$ cat src/rtl/rf_wb_arbiter.sv
// ---------------------------------------------------------------------------
// rf_wb_arbiter
// Write-port controller for the 32x32 register file. Three writeback sources
// share the single write port:
//   - execute stage : fixed top priority, always accepted (no ready)
//   - load unit     : valid/ready, round-robin against debug
//   - debug/loader  : valid/ready, round-robin against load
// The regfile write port is driven from registers (one cycle after the
// transfer). A per-register load-pending scoreboard is kept for load-use
// stall detection in the issue logic.
//
// Ports:
//   i_clk, i_reset_n              clock (rising edge), async active-low reset
//   i_ex_valid/_rd_addr/_rd_data  execute writeback request
//   i_ld_valid/o_ld_ready/...     load writeback handshake
//   i_dbg_valid/o_dbg_ready/...   debug writeback handshake
//   i_ld_issue/_issue_addr        load issue (sets scoreboard bit)
//   o_rd_wren/_addr/_data         registered regfile write port
//   o_grant                       registered one-hot winner {dbg,ld,ex}
//   o_pending                     load-pending scoreboard, bit0 always 0
// ---------------------------------------------------------------------------
module rf_wb_arbiter #(
  parameter int XLEN = 32,
  parameter int NREG = 32
) (
  input  logic            i_clk,
  input  logic            i_reset_n,
  input  logic            i_ex_valid,
  input  logic [4:0]      i_ex_rd_addr,
  input  logic [XLEN-1:0] i_ex_rd_data,
  input  logic            i_ld_valid,
  output logic            o_ld_ready,
  input  logic [4:0]      i_ld_rd_addr,
  input  logic [XLEN-1:0] i_ld_rd_data,
  input  logic            i_dbg_valid,
  output logic            o_dbg_ready,
  input  logic [4:0]      i_dbg_rd_addr,
  input  logic [XLEN-1:0] i_dbg_rd_data,
  input  logic            i_ld_issue,
  input  logic [4:0]      i_ld_issue_addr,
  output logic            o_rd_wren,
  output logic [4:0]      o_rd_addr,
  output logic [XLEN-1:0] o_rd_data,
  output logic [2:0]      o_grant,
  output logic [NREG-1:0] o_pending
);

  localparam int AW = 5;

  localparam logic [2:0] GNT_NONE = 3'b000;
  localparam logic [2:0] GNT_EX   = 3'b001;
  localparam logic [2:0] GNT_LD   = 3'b010;
  localparam logic [2:0] GNT_DBG  = 3'b100;

  logic [2:0]      grant_s;
  logic [AW-1:0]   win_addr_s;
  logic [XLEN-1:0] win_data_s;
  logic            rr_ptr_r;      // 0: load favoured, 1: debug favoured
  logic [NREG-1:0] pending_nxt_s;

  // Per-cycle arbitration: ex wins outright, otherwise ld/dbg with the
  // round-robin pointer breaking a tie.
  always_comb begin
    grant_s = GNT_NONE;
    if (i_ex_valid) begin
      grant_s = GNT_EX;
    end else if (i_ld_valid && i_dbg_valid) begin
      grant_s = rr_ptr_r ? GNT_DBG : GNT_LD;
    end else if (i_ld_valid) begin
      grant_s = GNT_LD;
    end else if (i_dbg_valid) begin
      grant_s = GNT_DBG;
    end else begin
      grant_s = GNT_NONE;
    end
  end

  // A ready can only come from a grant, and a grant only from a valid,
  // so ready never rises without its valid.
  assign o_ld_ready  = grant_s[1];
  assign o_dbg_ready = grant_s[2];

  // Select the winning source's address and data.
  always_comb begin
    win_addr_s = {AW{1'b0}};
    win_data_s = {XLEN{1'b0}};
    case (grant_s)
      GNT_EX: begin
        win_addr_s = i_ex_rd_addr;
        win_data_s = i_ex_rd_data;
      end
      GNT_LD: begin
        win_addr_s = i_ld_rd_addr;
        win_data_s = i_ld_rd_data;
      end
      GNT_DBG: begin
        win_addr_s = i_dbg_rd_addr;
        win_data_s = i_dbg_rd_data;
      end
      default: begin
        win_addr_s = {AW{1'b0}};
        win_data_s = {XLEN{1'b0}};
      end
    endcase
  end

  // Scoreboard next state: clear on a load transfer, set on load issue;
  // the set is evaluated first so it wins on a same-register collision.
  always_comb begin
    pending_nxt_s = o_pending;
    for (int n = 1; n < NREG; n++) begin
      if (i_ld_issue && (i_ld_issue_addr == AW'(n))) begin
        pending_nxt_s[n] = 1'b1;
      end else if (grant_s[1] && (i_ld_rd_addr == AW'(n))) begin
        pending_nxt_s[n] = 1'b0;
      end else begin
        pending_nxt_s[n] = o_pending[n];
      end
    end
    pending_nxt_s[0] = 1'b0;
  end

  // Registered write port; address/data hold when nothing transfers,
  // and an x0 winner is reported in o_grant but never written.
  always_ff @(posedge i_clk or negedge i_reset_n) begin
    if (!i_reset_n) begin
      o_rd_wren <= 1'b0;
      o_rd_addr <= {AW{1'b0}};
      o_rd_data <= {XLEN{1'b0}};
      o_grant   <= GNT_NONE;
    end else if (grant_s != GNT_NONE) begin
      o_rd_wren <= (win_addr_s != {AW{1'b0}});
      o_rd_addr <= win_addr_s;
      o_rd_data <= win_data_s;
      o_grant   <= grant_s;
    end else begin
      o_rd_wren <= 1'b0;
      o_rd_addr <= o_rd_addr;
      o_rd_data <= o_rd_data;
      o_grant   <= GNT_NONE;
    end
  end

  // Round-robin pointer moves only on ld/dbg transfers; ex leaves it alone.
  always_ff @(posedge i_clk or negedge i_reset_n) begin
    if (!i_reset_n) begin
      rr_ptr_r <= 1'b0;
    end else if (grant_s[1]) begin
      rr_ptr_r <= 1'b1;
    end else if (grant_s[2]) begin
      rr_ptr_r <= 1'b0;
    end else begin
      rr_ptr_r <= rr_ptr_r;
    end
  end

  // Scoreboard register.
  always_ff @(posedge i_clk or negedge i_reset_n) begin
    if (!i_reset_n) begin
      o_pending <= {NREG{1'b0}};
    end else begin
      o_pending <= pending_nxt_s;
    end
  end

endmodule
$ cat config.mk
export PLATFORM = asap7
export DESIGN_NAME = rf_wb_arbiter
export DESIGN_NICKNAME = d
export VERILOG_FILES = /design/src/rtl/rf_wb_arbiter.sv
export SDC_FILE = /design/constraint.sdc
export NUM_CORES = 1
export LEC_CHECK = 0
export BUFFER_PORTS_ARGS = -buffer_cell BUFx3_ASAP7_75t_R
export CAP_MARGIN = 20
export CORE_MARGIN = 1.2
export CORE_UTILIZATION = 40
export CORNER = BC
export CTS_CLUSTER_SIZE = 28
export DETAILED_ROUTE_END_ITERATION = 12
export PLACE_DENSITY = 0.66
export RECOVER_POWER = 25
export SETUP_SLACK_MARGIN = 15.0
export SLEW_MARGIN = 15
export SYNTH_ARGS = -nofsm -noshare
export SYNTH_HDL_FRONTEND = slang
export SYNTH_SLANG_ARGS = --single-unit
$ cat constraint.sdc
# times in ps, capacitances in fF
create_clock -name i_clk -period 370 [get_ports i_clk]
set_input_delay 18.5 -clock i_clk [delete_from_list [all_inputs] [get_ports i_clk]]
set_output_delay 18.5 -clock i_clk [all_outputs]
set_load 1 [all_outputs]
After elaboration in Yosys (flattened, before gate mapping)
Cells that the tools add are included.

storage, ports and cells
  output and inout bits = 75
  register bits after elaboration = 73
  bits of input ports = 122
  word-level logic and storage cells = 271

cells by class
  equal/unequal tests = 65
  multiplexer cells = 73
  reduce and logical (&&, ||, !) cells = 97

operators by type and width
  kind                                                  number
  equality test 5 bit (second input constant)           32
  case mux 32 bit (3 select lines)                      1
  equality test 5 x 4 -> 1 bit (second input constant)  16
  2-to-1 mux 1 bit                                      65
  nonzero test 2 bit                                    32
  logical AND 1 bit                                     63
  equality test 5 x 3 -> 1 bit (second input constant)  8
  equality test 5 x 2 -> 1 bit (second input constant)  4
  2-to-1 mux 3 bit                                      6
  case mux 5 bit (3 select lines)                       1
  equality test 5 x 1 -> 1 bit (second input constant)  2
  nonzero test 5 bit                                    1
  equality test 3 x 1 -> 1 bit (second input constant)  1
  equality test 3 x 2 -> 1 bit (second input constant)  1
  equality test 3 bit (second input constant)           1
  nonzero test 3 bit                                    1

Longest topological paths before layout
Gate-level depths: netlist of the first run.

  word-level depth = 8
  depth in mapped cells = 7
  depth with buffers taken out = 6

Worst setup path after synthesis of the first run
No wires, ideal clock.

  path type = reg-to-reg
  start = register rr_ptr_r
  end = register o_rd_data[6]
  cell stages (with the launch flop) = 8
  library setup time = 5.2 ps
  clock period less this slack = 173.4 ps
  path buffers = 2
  data required time = 364.8 ps
  arrival time = 168.1 ps
  setup slack = 196.6 ps
  cell sequence = DFFASRHQNx1 INVx2 AO211x2 INVx2 BUFx6f BUFx6f AO222x2 OA21x2

between the ends
  cells in the longest elaborated chain, start to end = 5
  elaborated cells between the ends (all ways) = 8
  those cells by class = eq/ne: 3; mux: 4; reduce/logical: 1

RTL lines
  element                                      RTL line  source
  from (decl)                                  58        logic rr_ptr_r;
  from (signal assigned)                       153       rr_ptr_r <= rr_ptr_r;
  2-to-1 mux 3 bit (*)                         68        grant_s = rr_ptr_r ? GNT_DBG : GNT_LD;
  2-to-1 mux 3 bit (*)                         67        end else if (i_ld_valid && i_dbg_valid) begin
  2-to-1 mux 3 bit (*)                         65        if (i_ex_valid) begin
  named net o_ld_ready                         32        output logic o_ld_ready,
  equality test 3 bit (tied with other cells)  87        case (grant_s)
  case mux 32 bit (3 select lines)             87
  to (signal assigned)                         129       o_rd_data <= {XLEN{1'b0}};
  to (signal assigned)                         134       o_rd_data <= win_data_s;
  to (signal assigned)                         139       o_rd_data <= o_rd_data;
  to (decl)                                    43        output logic [XLEN-1:0] o_rd_data,

Mark *: on every way through the listed nets, which the timed path passes. The rest lies on a longest branch.
A chain may end at the register's enable or synchronous reset.

Final worst setup path of the first run
  start = register rr_ptr_r
  end = output o_ld_ready

between the ends
  cells in the longest elaborated chain, start to end = 3

RTL lines
  element           RTL line
  2-to-1 mux 3 bit  68
  2-to-1 mux 3 bit  67
  2-to-1 mux 3 bit  65
  to (decl)         32

Every way passes these cells.

==> results of run 1 <==
## stage by stage
| step | total power [W] | hold WS [ps] |
|---|---|---|
| 3_5_place_dp | 0.000633 | 44.5 |
| 6_report | 0.000888 | 2.18 |
| 4_1_cts | 0.000881 | 0.0184 |
| 2_1_floorplan | 0.000500 | 1.60 |
| 3_3_place_gp | 0.000631 | 44.1 |
| 5_1_grt | 0.000917 | -0.156 |
## cells in the final DEF (no fill, tap or decap), types with 4 or more instances in the layout
| cell type | n |
|---|---|
| BUFx3 | 193 |
| INVx1 | 83 |
| DFFASRHQNx1 | 73 |
| TIEHIx1 | 73 |
| BUFx2 | 66 |
| NAND2x1 | 41 |
| OA21x2 | 38 |
| AO222x2 | 37 |
| AO21x1 | 26 |
| OAI21x1 | 12 |
| AO32x1 | 11 |
| OR3x1 | 9 |
| BUFx4 | 9 |
| AND2x2 | 7 |
| AND4x1 | 5 |
| AND3x1 | 4 |
| OR2x2 | 4 |
## layout make-up
| class | count | area share [%] |
|---|---|---|
| clock buffer | 16 | 2.52 |
| tie | 74 | 3.85 |
| timing repair buffer | 258 | 25.8 |
| sequential | 73 | 33.0 |
| inverter | 86 | 4.53 |
| multi-input combinational | 206 | 27.3 |
| tap | 86 | 2.99 |
## sequential cells by signal (all words and copies together) (netlist names)
signal and count:
o_pending 31, o_grant 3, o_rd_data 32, rr_ptr_r 1
o_rd_wren 1, o_rd_addr 5
## layer usage
layer | vias to the layer above | wire, um | share of wire [%]
M4 | 105 | 193 | 12
M7 | - | 0 | 0
M6 | 0 | 0 | 0
M2 | 2792 | 605 | 37
M5 | 0 | 99 | 6.1
M1 | 1926 | - | -
M3 | 417 | 737 | 45
## where the power goes
group,internal [W],switching [W]
Clock,0.000143,0.000101
Sequential,0.000314,0.0000247
Combinational,0.000179,0.000126
Total,0.000636,0.000251
## Yosys cell counts (2+ instances only)
| master | number |
|---|---|
| AND2x2 | 7 |
| AND3x1 | 5 |
| AND4x1 | 5 |
| AO21x1 | 26 |
| AO222x2 | 37 |
| AO32x1 | 11 |
| AOI21x1 | 2 |
| BUFx2 | 24 |
| BUFx6f | 3 |
| DFFASRHQNx1 | 73 |
| INVx1 | 83 |
| INVx2 | 3 |
| NAND2x1 | 41 |
| OA21x2 | 38 |
| OAI21x1 | 12 |
| OR2x2 | 4 |
| OR3x1 | 9 |
| OR4x1 | 3 |
| OR5x1 | 3 |
## final timing paths
kind | slack [ps] | endpoint | depth (start not counted) | start
setup / recovery | 134 | o_ld_ready | 4 | rr_ptr_r
hold / removal | 2 | o_rd_data[5] | 3 | i_dbg_rd_data[5]
setup reg to reg | 138 | o_rd_data[18] | 6 | rr_ptr_r
hold reg to reg | 47 | o_pending[30] | 2 | o_pending[30]
max in group asynchronous | 307 | o_pending[6] | 4 | i_reset_n
min in group asynchronous | 21 | o_rd_data[2] | 4 | i_reset_n
## logic make-up (layout without fill, tap and decap cells)
logic type	after synthesis	after routing	synth area share, %
AO/OA/AOI/OAI	128	128	28.0
buffers and inverters	114	360	10.7
flip-flops	73	73	48.8
other	2	74	0.154
AND/OR/NAND/NOR	78	78	12.4
## worst reg2reg max path, stage delays in order, from the launching register on
cell	delay, ps
DFFASRHQNx1	47
INVx2	11
AO211x2	30
INVx2	44
AO222x2	67
BUFx2	15
OA21x2	16
## timing repair
action                    4_1_cts  5_1_grt
setup buffers                   0        0
hold buffers                   17       44
hold endpoints to repair       30       67
==> results.json, run 1 <==
{
  "status": "complete, no violations",
  "hpwlAfterDp_um": 1220,
  "grt_busiest_layer": "M2",
  "rsz0062_at_grt": "false",
  "coreArea_um2": 137,
  "seqCellArea_um2": 27.7,
  "antenna_cells": 0,
  "synthesis.area_um2": 56.8,
  "fin_nets": 830,
  "routabilityCongestion": 0.572,
  "cpLargestDelayFamily": "buffers and inverters",
  "dp_slack_ps": 124,
  "ant_nets": 0,
  "power_density_nw_per_um2": 10600,
  "maxCapViolations": 0,
  "ys_ff_latch": 73,
  "async_reset_ff_share_pct": 100,
  "ir_drop_mv": 3.83,
  "initial_core_util_pct": 41.3,
  "yosysTopAreaCell": "DFFASRHQNx1",
  "gr-usage-m4_pct": 3.67,
  "drt-initial-drc-count": 187,
  "grt_overflow_total": 0,
  "utilization_pct": 61.2,
  "die_w_um": 14.3,
  "fmax_ghz": 4.23,
  "cp.arrival_ps": 218,
  "final_cells": 799,
  "wl_um": 1640,
  "timing.final.crit_share_pct": 63.8,
  "setup_viol": 0,
  "crit_required_ps": 352,
  "detail_route.vias_per_cell": 6.56,
  "avgSynthCellArea_um2": 0.144,
  "critPathBufInv": 3,
  "hold_path.class": "in -> reg",
  "slew_viol_final": 0,
  "grt_max_degree": 74,
  "port_buffers": 195,
  "yosysWarnings": 1,
  "fin_crit_ps": 236,
  "grtUsagem2_pct": 21.0,
  "place_area_um2": 77.4,
  "yosysSeqAreaShare_pct": 48.8,
  "cts_max_path_buffers": 2,
  "multi_input_area_um2": 22.9,
  "area_growth_pct": 47.9,
  "skew_ps": 2.39,
  "worstSetupEndpointType": "output port",
  "post_cts_resized": 0,
  "path_cells": "INVx2, AO211x2, INVx2, BUFx3",
  "fill_cells": 767,
  "num_rows": 43,
  "drc_errors": 0,
  "slew_headroom_pct": 58.0,
  "cp_slowest_stage_delay_ps": 47,
  "drt_first_pass_iters": 4,
  "yosys.area.top_type_share_pct": 48.8,
  "wl_per_cell_um": 2.05,
  "clock_latency_ps": 46,
  "synth_ff_type": "DFFASRHQNx1",
  "worst_setup_path_start_kind": "register",
  "cp_slowest_cell": "DFFASRHQNx1",
  "clock_sinks": 73,
  "grt_pass1_vias": 4678,
  "global_route.usage.m3_pct": 17.1,
  "io_pins": 197,
  "numCtsBuffers": 9,
  "crit_type": "reg -> out",
  "fin_tns_setup_ps": 0,
  "tritoncts": "done",
  "layout-drive-gt1-share_pct": 51.3,
  "track_usage_pct": 9.40,
  "crit_fanout": 43,
  "worstMarginPinSlew_ps": 134,
  "clk_pin_slew_ps": 17,
  "synth.distinct_cells": 25,
  "p_leak_nw": 42.7,
  "h-tree-depth": 3,
  "synth.area.top_cells": "DFFASRHQNx1 (49%), AO222x2 (11%), OA21x2 (6.8%), INVx1 (6.4%), NAND2x1 (6.3%)",
  "die_area_um2": 205,
  "final_area_um2": 84.0,
  "dp_cells": 721,
  "dieHeight_um": 14.3,
  "cpMostUsedCell": "INVx2",
  "synthCells": 395,
  "grt_pass1_wl_um": 2490,
  "cts_root_buffer": "BUFx4",
  "hold_violations": 0,
  "setup_ws_ps": 134,
  "num_vias": 5240
}
Note: power is estimated with default switching activity, not from simulation.
==> inputs of run 2 (changes only) <==
Clock period 370 ps to 240 ps, I/O delays scaled along.
==> results.json, run 2 (same netlist as run 1, synthesis figures left out) <==
{
  "status": "complete, no violations",
  "clock_sinks": 73,
  "layout-drive-gt1-share_pct": 53.9,
  "fin_nets": 870,
  "hold_violations": 0,
  "slew_viol_final": 0,
  "power_density_nw_per_um2": 16100,
  "worstMarginPinSlew_ps": 146,
  "grt_overflow_total": 0,
  "fin_crit_ps": 212,
  "reg_top3": "o_rd_data: 32 flops, o_pending: 31 flops, o_rd_addr: 5 flops",
  "routabilityCongestion": 0.572,
  "cts_root_buffer": "BUFx4",
  "rsz0062_at_grt": "false",
  "ant_nets": 0,
  "port_buffers": 195,
  "power.internal_w": 0.00101,
  "ir_drop_mv": 5.72,
  "cts_setup_buffers": 0,
  "hold_end": "o_rd_wren",
  "crit_required_ps": 228,
  "cp.arrival_ps": 200,
  "clkPwrFrac_pct": 27.4,
  "ff2ff_path_depth": 7,
  "hold_path.class": "in -> reg",
  "path_cells": "INVx2, AO211x2, INVx4, BUFx12f, BUFx3",
  "pwr-share-seq_pct": 37.2,
  "fin_tns_setup_ps": 0,
  "coreArea_um2": 137,
  "detail_route.vias_per_cell": 6.55,
  "grt_pass1_wl_um": 2690,
  "hold_slack_ps": 3.63,
  "slew_headroom_pct": 54.3,
  "p_sw_w": 0.000398,
  "maxCapViolations": 0,
  "wl_per_cell_um": 2.08,
  "regToRegStartpoint": "rr_ptr_r",
  "wl_um": 1740,
  "crit_type": "reg -> out",
  "timing.final.crit_share_pct": 88.3,
  "largest_reg_flops": 32,
  "layout_commonest_cell": "BUFx3",
  "clk_pin_slew_ps": 17,
  "grt_max_degree": 74,
  "whs_path_depth": 3,
  "h-tree-depth": 3,
  "cp_slowest_cell": "DFFASRHQNx1",
  "worst_setup_path_start_kind": "register",
  "multi_input_area_um2": 22.9,
  "tritoncts": "done",
  "numCtsBuffers": 9,
  "num_rows": 43,
  "rrSetupSlack_ps": 39,
  "clock_latency_ps": 46,
  "die_w_um": 14.3,
  "hold_start": "i_ex_rd_addr[0]",
  "pwr-share-comb_pct": 35.4,
  "dieHeight_um": 14.3,
  "skew_ps": 2.27,
  "initial_core_util_pct": 41.3,
  "utilization_pct": 63.5,
  "num_vias": 5491,
  "die_area_um2": 205,
  "antenna_cells": 0,
  "track_usage_pct": 10.2,
  "crit_fanout": 29,
  "area_growth_pct": 53.6,
  "drt-initial-drc-count": 119,
  "cp_slowest_stage_delay_ps": 47,
  "drc_errors": 0,
  "seqCellArea_um2": 27.7,
  "worstSetupEndpointType": "output port",
  "io_pins": 197,
  "grt_pass1_vias": 5143,
  "drt_first_pass_iters": 3,
  "fmax_ghz": 4.72,
  "regMostFlops": "o_rd_data",
  "p_leak_nw": 44.9,
  "r2r-end": "o_rd_data[13]",
  "setup_viol": 0,
  "fill_cells": 719,
  "cts_max_path_buffers": 2,
  "final_cell_mix": "BUFx3 (195), BUFx2 (101), INVx1 (83)",
  "hpwlAfterDp_um": 1260,
  "swShare_pct": 28.3
}
## run 2: cell types whose count changed in the layout (fill, tap and decap cells not counted), sizes merged
cell / delta
BUF: +39
## run 2: critical path, delay by kind of cell, from the launching register on
family | cells | cell delay (ps)
compound gates | 1 | 30
buf+inv | 4 | 65
flops | 1 | 47
## run 2: what timing repair did
action / in CTS / in global routing
hold buffers: 95 / 2
resized for setup: 0 / 4
setup endpoints to repair: 0 / 1
endpoints found under the hold margin: 99 / 31
## run 2: cell type report
type	instances	area share, %
Sequential cell	73	31.7
Timing Repair Buffer	298	28.6
Multi-Input combinational cell	206	26.3
Inverter	86	4.40
Tie cell	74	3.71
Tap cell	86	2.88
Clock buffer	15	2.41
## run 2: metrics by stage
step	total power [W]	instance area, um2	std cells	worst slack [ps]
6_report	0.00141	87.2	838	28.1
5_1_grt	0.00145	87.2	838	17.0
3_5_place_dp	0.000976	77.8	725	45.3
4_1_cts	0.00141	86.9	835	17.3
3_3_place_gp	0.000973	77.8	725	49.0
2_1_floorplan	0.000772	59.9	467	66.6
## run 2: power by group through the flow
| stage | Sequential, W | Combinational, W | Clock [W] |
|---|---|---|---|
| 2_1_floorplan | 0.000528 | 0.000243 | 0 |
| 3_3_place_gp | 0.000533 | 0.000440 | 0 |
| 3_5_place_dp | 0.000534 | 0.000443 | 0 |
| 4_1_cts | 0.000523 | 0.000497 | 0.000387 |
| 5_1_grt | 0.000527 | 0.000522 | 0.000400 |
| 6_report | 0.000523 | 0.000497 | 0.000385 |
## run 2: how the worst max path moves through the flow
stage,startpoint,endpoint,depth (start not counted)
floorplan,rr_ptr_r,o_rd_data[6],7
global placement,rr_ptr_r,o_rd_data[13],6
global route,rr_ptr_r,o_ld_ready,5
detailed placement,rr_ptr_r,o_rd_data[11],6
finish,rr_ptr_r,o_ld_ready,5
CTS,rr_ptr_r,o_ld_ready,5
## run 2: metal layers
layer  wire [um]  track usage, %
M3           788            19.2
M2           614            22.5
M4           228            3.75
M5           114            4.81
M6             0               0
M7             0               0
==> inputs of run 3 (changes only) <==
Settings changed: BUFFER_PORTS_ARGS -buffer_cell BUFx3_ASAP7_75t_R to -buffer_cell BUFx2_ASAP7_75t_R.
==> results.json, run 3 (same netlist as run 1, synthesis figures left out) <==
{
  "status": "complete, no violations",
  "drt_first_pass_iters": 3,
  "num_vias": 5473,
  "io_pins": 197,
  "hold_path.class": "in -> reg",
  "worstSetupEndpointType": "output port",
  "setup_viol": 0,
  "antenna_cells": 0,
  "final_cell_mix": "BUFx2 (284), INVx1 (83), DFFASRHQNx1 (73), TIEHIx1 (73), NAND2x1 (41)",
  "grt_max_degree": 39,
  "fin_crit_ps": 218,
  "numCtsBuffers": 9,
  "area_growth_pct": 46.4,
  "clk_pin_slew_ps": 16,
  "cts_setup_buffers": 0,
  "timing.final.crit_share_pct": 90.9,
  "final_area_um2": 83.1,
  "fin_tns_setup_ps": 0,
  "track_usage_pct": 10.1,
  "layout_commonest_cell": "BUFx2",
  "cp.arrival_ps": 206,
  "drc_errors": 0,
  "port_buffers": 195,
  "hold_violations": 0,
  "fmax_ghz": 4.58,
  "ant_nets": 0,
  "drt-initial-drc-count": 194,
  "initial_core_util_pct": 41.3,
  "coreArea_um2": 137,
  "rrSetupSlack_ps": 33,
  "rsz0062_at_grt": "false",
  "fill_cells": 719,
  "grt_pass1_vias": 5168,
  "dieHeight_um": 14.3,
  "hpwlAfterDp_um": 1260,
  "power_density_nw_per_um2": 15300,
  "cts_max_path_buffers": 2,
  "crit_type": "reg -> out",
  "worst_setup_path_start_kind": "register",
  "clock_latency_ps": 47,
  "dr_wl_m3_um": 775,
  "crit_fanout": 24,
  "worstMarginPinSlew_ps": 109,
  "grt_pass1_wl_um": 2680,
  "slew_viol_final": 0,
  "layout-drive-gt1-share_pct": 53.2,
  "num_rows": 43,
  "die_area_um2": 205,
  "grt_overflow_total": 0,
  "fin_nets": 862,
  "m4_length_um": 237,
  "routabilityCongestion": 0.573,
  "reg_top3": "o_rd_data: 32 flops, o_pending: 31 flops, o_rd_addr: 5 flops",
  "p_leak_nw": 39.4,
  "wl_m2_um": 587,
  "clock_sinks": 73,
  "maxCapViolations": 0,
  "regMostFlops": "o_rd_data",
  "tritoncts": "done",
  "h-tree-depth": 3,
  "detail_route.vias_per_cell": 6.62,
  "ir_drop_mv": 4.95,
  "wl_um": 1730,
  "cts_root_buffer": "BUFx4",
  "crit_required_ps": 228,
  "die_w_um": 14.3,
  "place_area_um2": 75.3,
  "skew_ps": 2.68,
  "largest_reg_flops": 32,
  "wl_per_cell_um": 2.09,
  "slew_headroom_pct": 66.1
}
[run 3: timing repair]
action                                 4_1_cts  5_1_grt
hold buffers                                86        1
pin swaps                                    0        0
endpoints found under the hold margin       80        1
gates resized for setup                      1        1
setup endpoints to repair                    1        1
[run 3: cell type report]
class | count | area (um2) | area share (%)
multi-input combinational | 206 | 22.9 | 27.6
tap | 86 | 2.51 | 3.02
inverter | 86 | 3.83 | 4.61
clock buffer | 12 | 1.50 | 1.81
tie | 74 | 3.24 | 3.90
timing repair buffer | 290 | 21.4 | 25.8
sequential | 73 | 27.7 | 33.3
[run 3: worst max-delay path: stages (launching register included)]
cell         delay [ps]
DFFASRHQNx1          47
INVx2                11
AO211x2              31
INVx4                20
BUFx6f               24
BUFx2                19
[run 3: worst paths after layout]
check,startpoint,end,cells after the start
setup / recovery,rr_ptr_r,o_ld_ready,5
hold / removal,i_ex_rd_addr[0],o_rd_wren,3
setup reg to reg,rr_ptr_r,o_rd_data[0],7
hold reg to reg,o_pending[30],o_pending[30],2
max in group asynchronous,i_reset_n,o_pending[4],4
min in group asynchronous,i_reset_n,o_rd_data[2],4
[run 3: report_power, final]
group / leakage [nW] / total [W] / switching [W] / internal (W)
Combinational: 29.5 / 0.000444 / 0.000195 / 0.000249
Sequential: 8.71 / 0.000523 / 0.0000382 / 0.000485
Clock: 1.22 / 0.000306 / 0.000152 / 0.000155
Total: 39.4 / 0.00127 / 0.000385 / 0.000888
[run 3: per-layer routing]
layer / vias up / part of all wire, % / track usage [%]
M1: 1986 / - / -
M2: 2857 / 34 / 22.2
M3: 515 / 45 / 18.5
M4: 115 / 14 / 3.88
M5: 0 / 7.6 / 5.52
M6: 0 / 0 / 0
M7: - / 0 / 0
[run 3: per-stage QoR]
stage	hold slack (ps)	utilization, %	cells	worst slack, ps	power, W
finish	3.36	60.5	827	21.8	0.00127
global route	0.225	60.5	827	15.1	0.00132
CTS	0.182	60.5	826	19.8	0.00127
detailed placement	23.8	54.8	728	35.9	0.000932
global placement	23.8	54.8	728	39.7	0.000929
floorplan	-4.90	-	467	66.6	0.000772
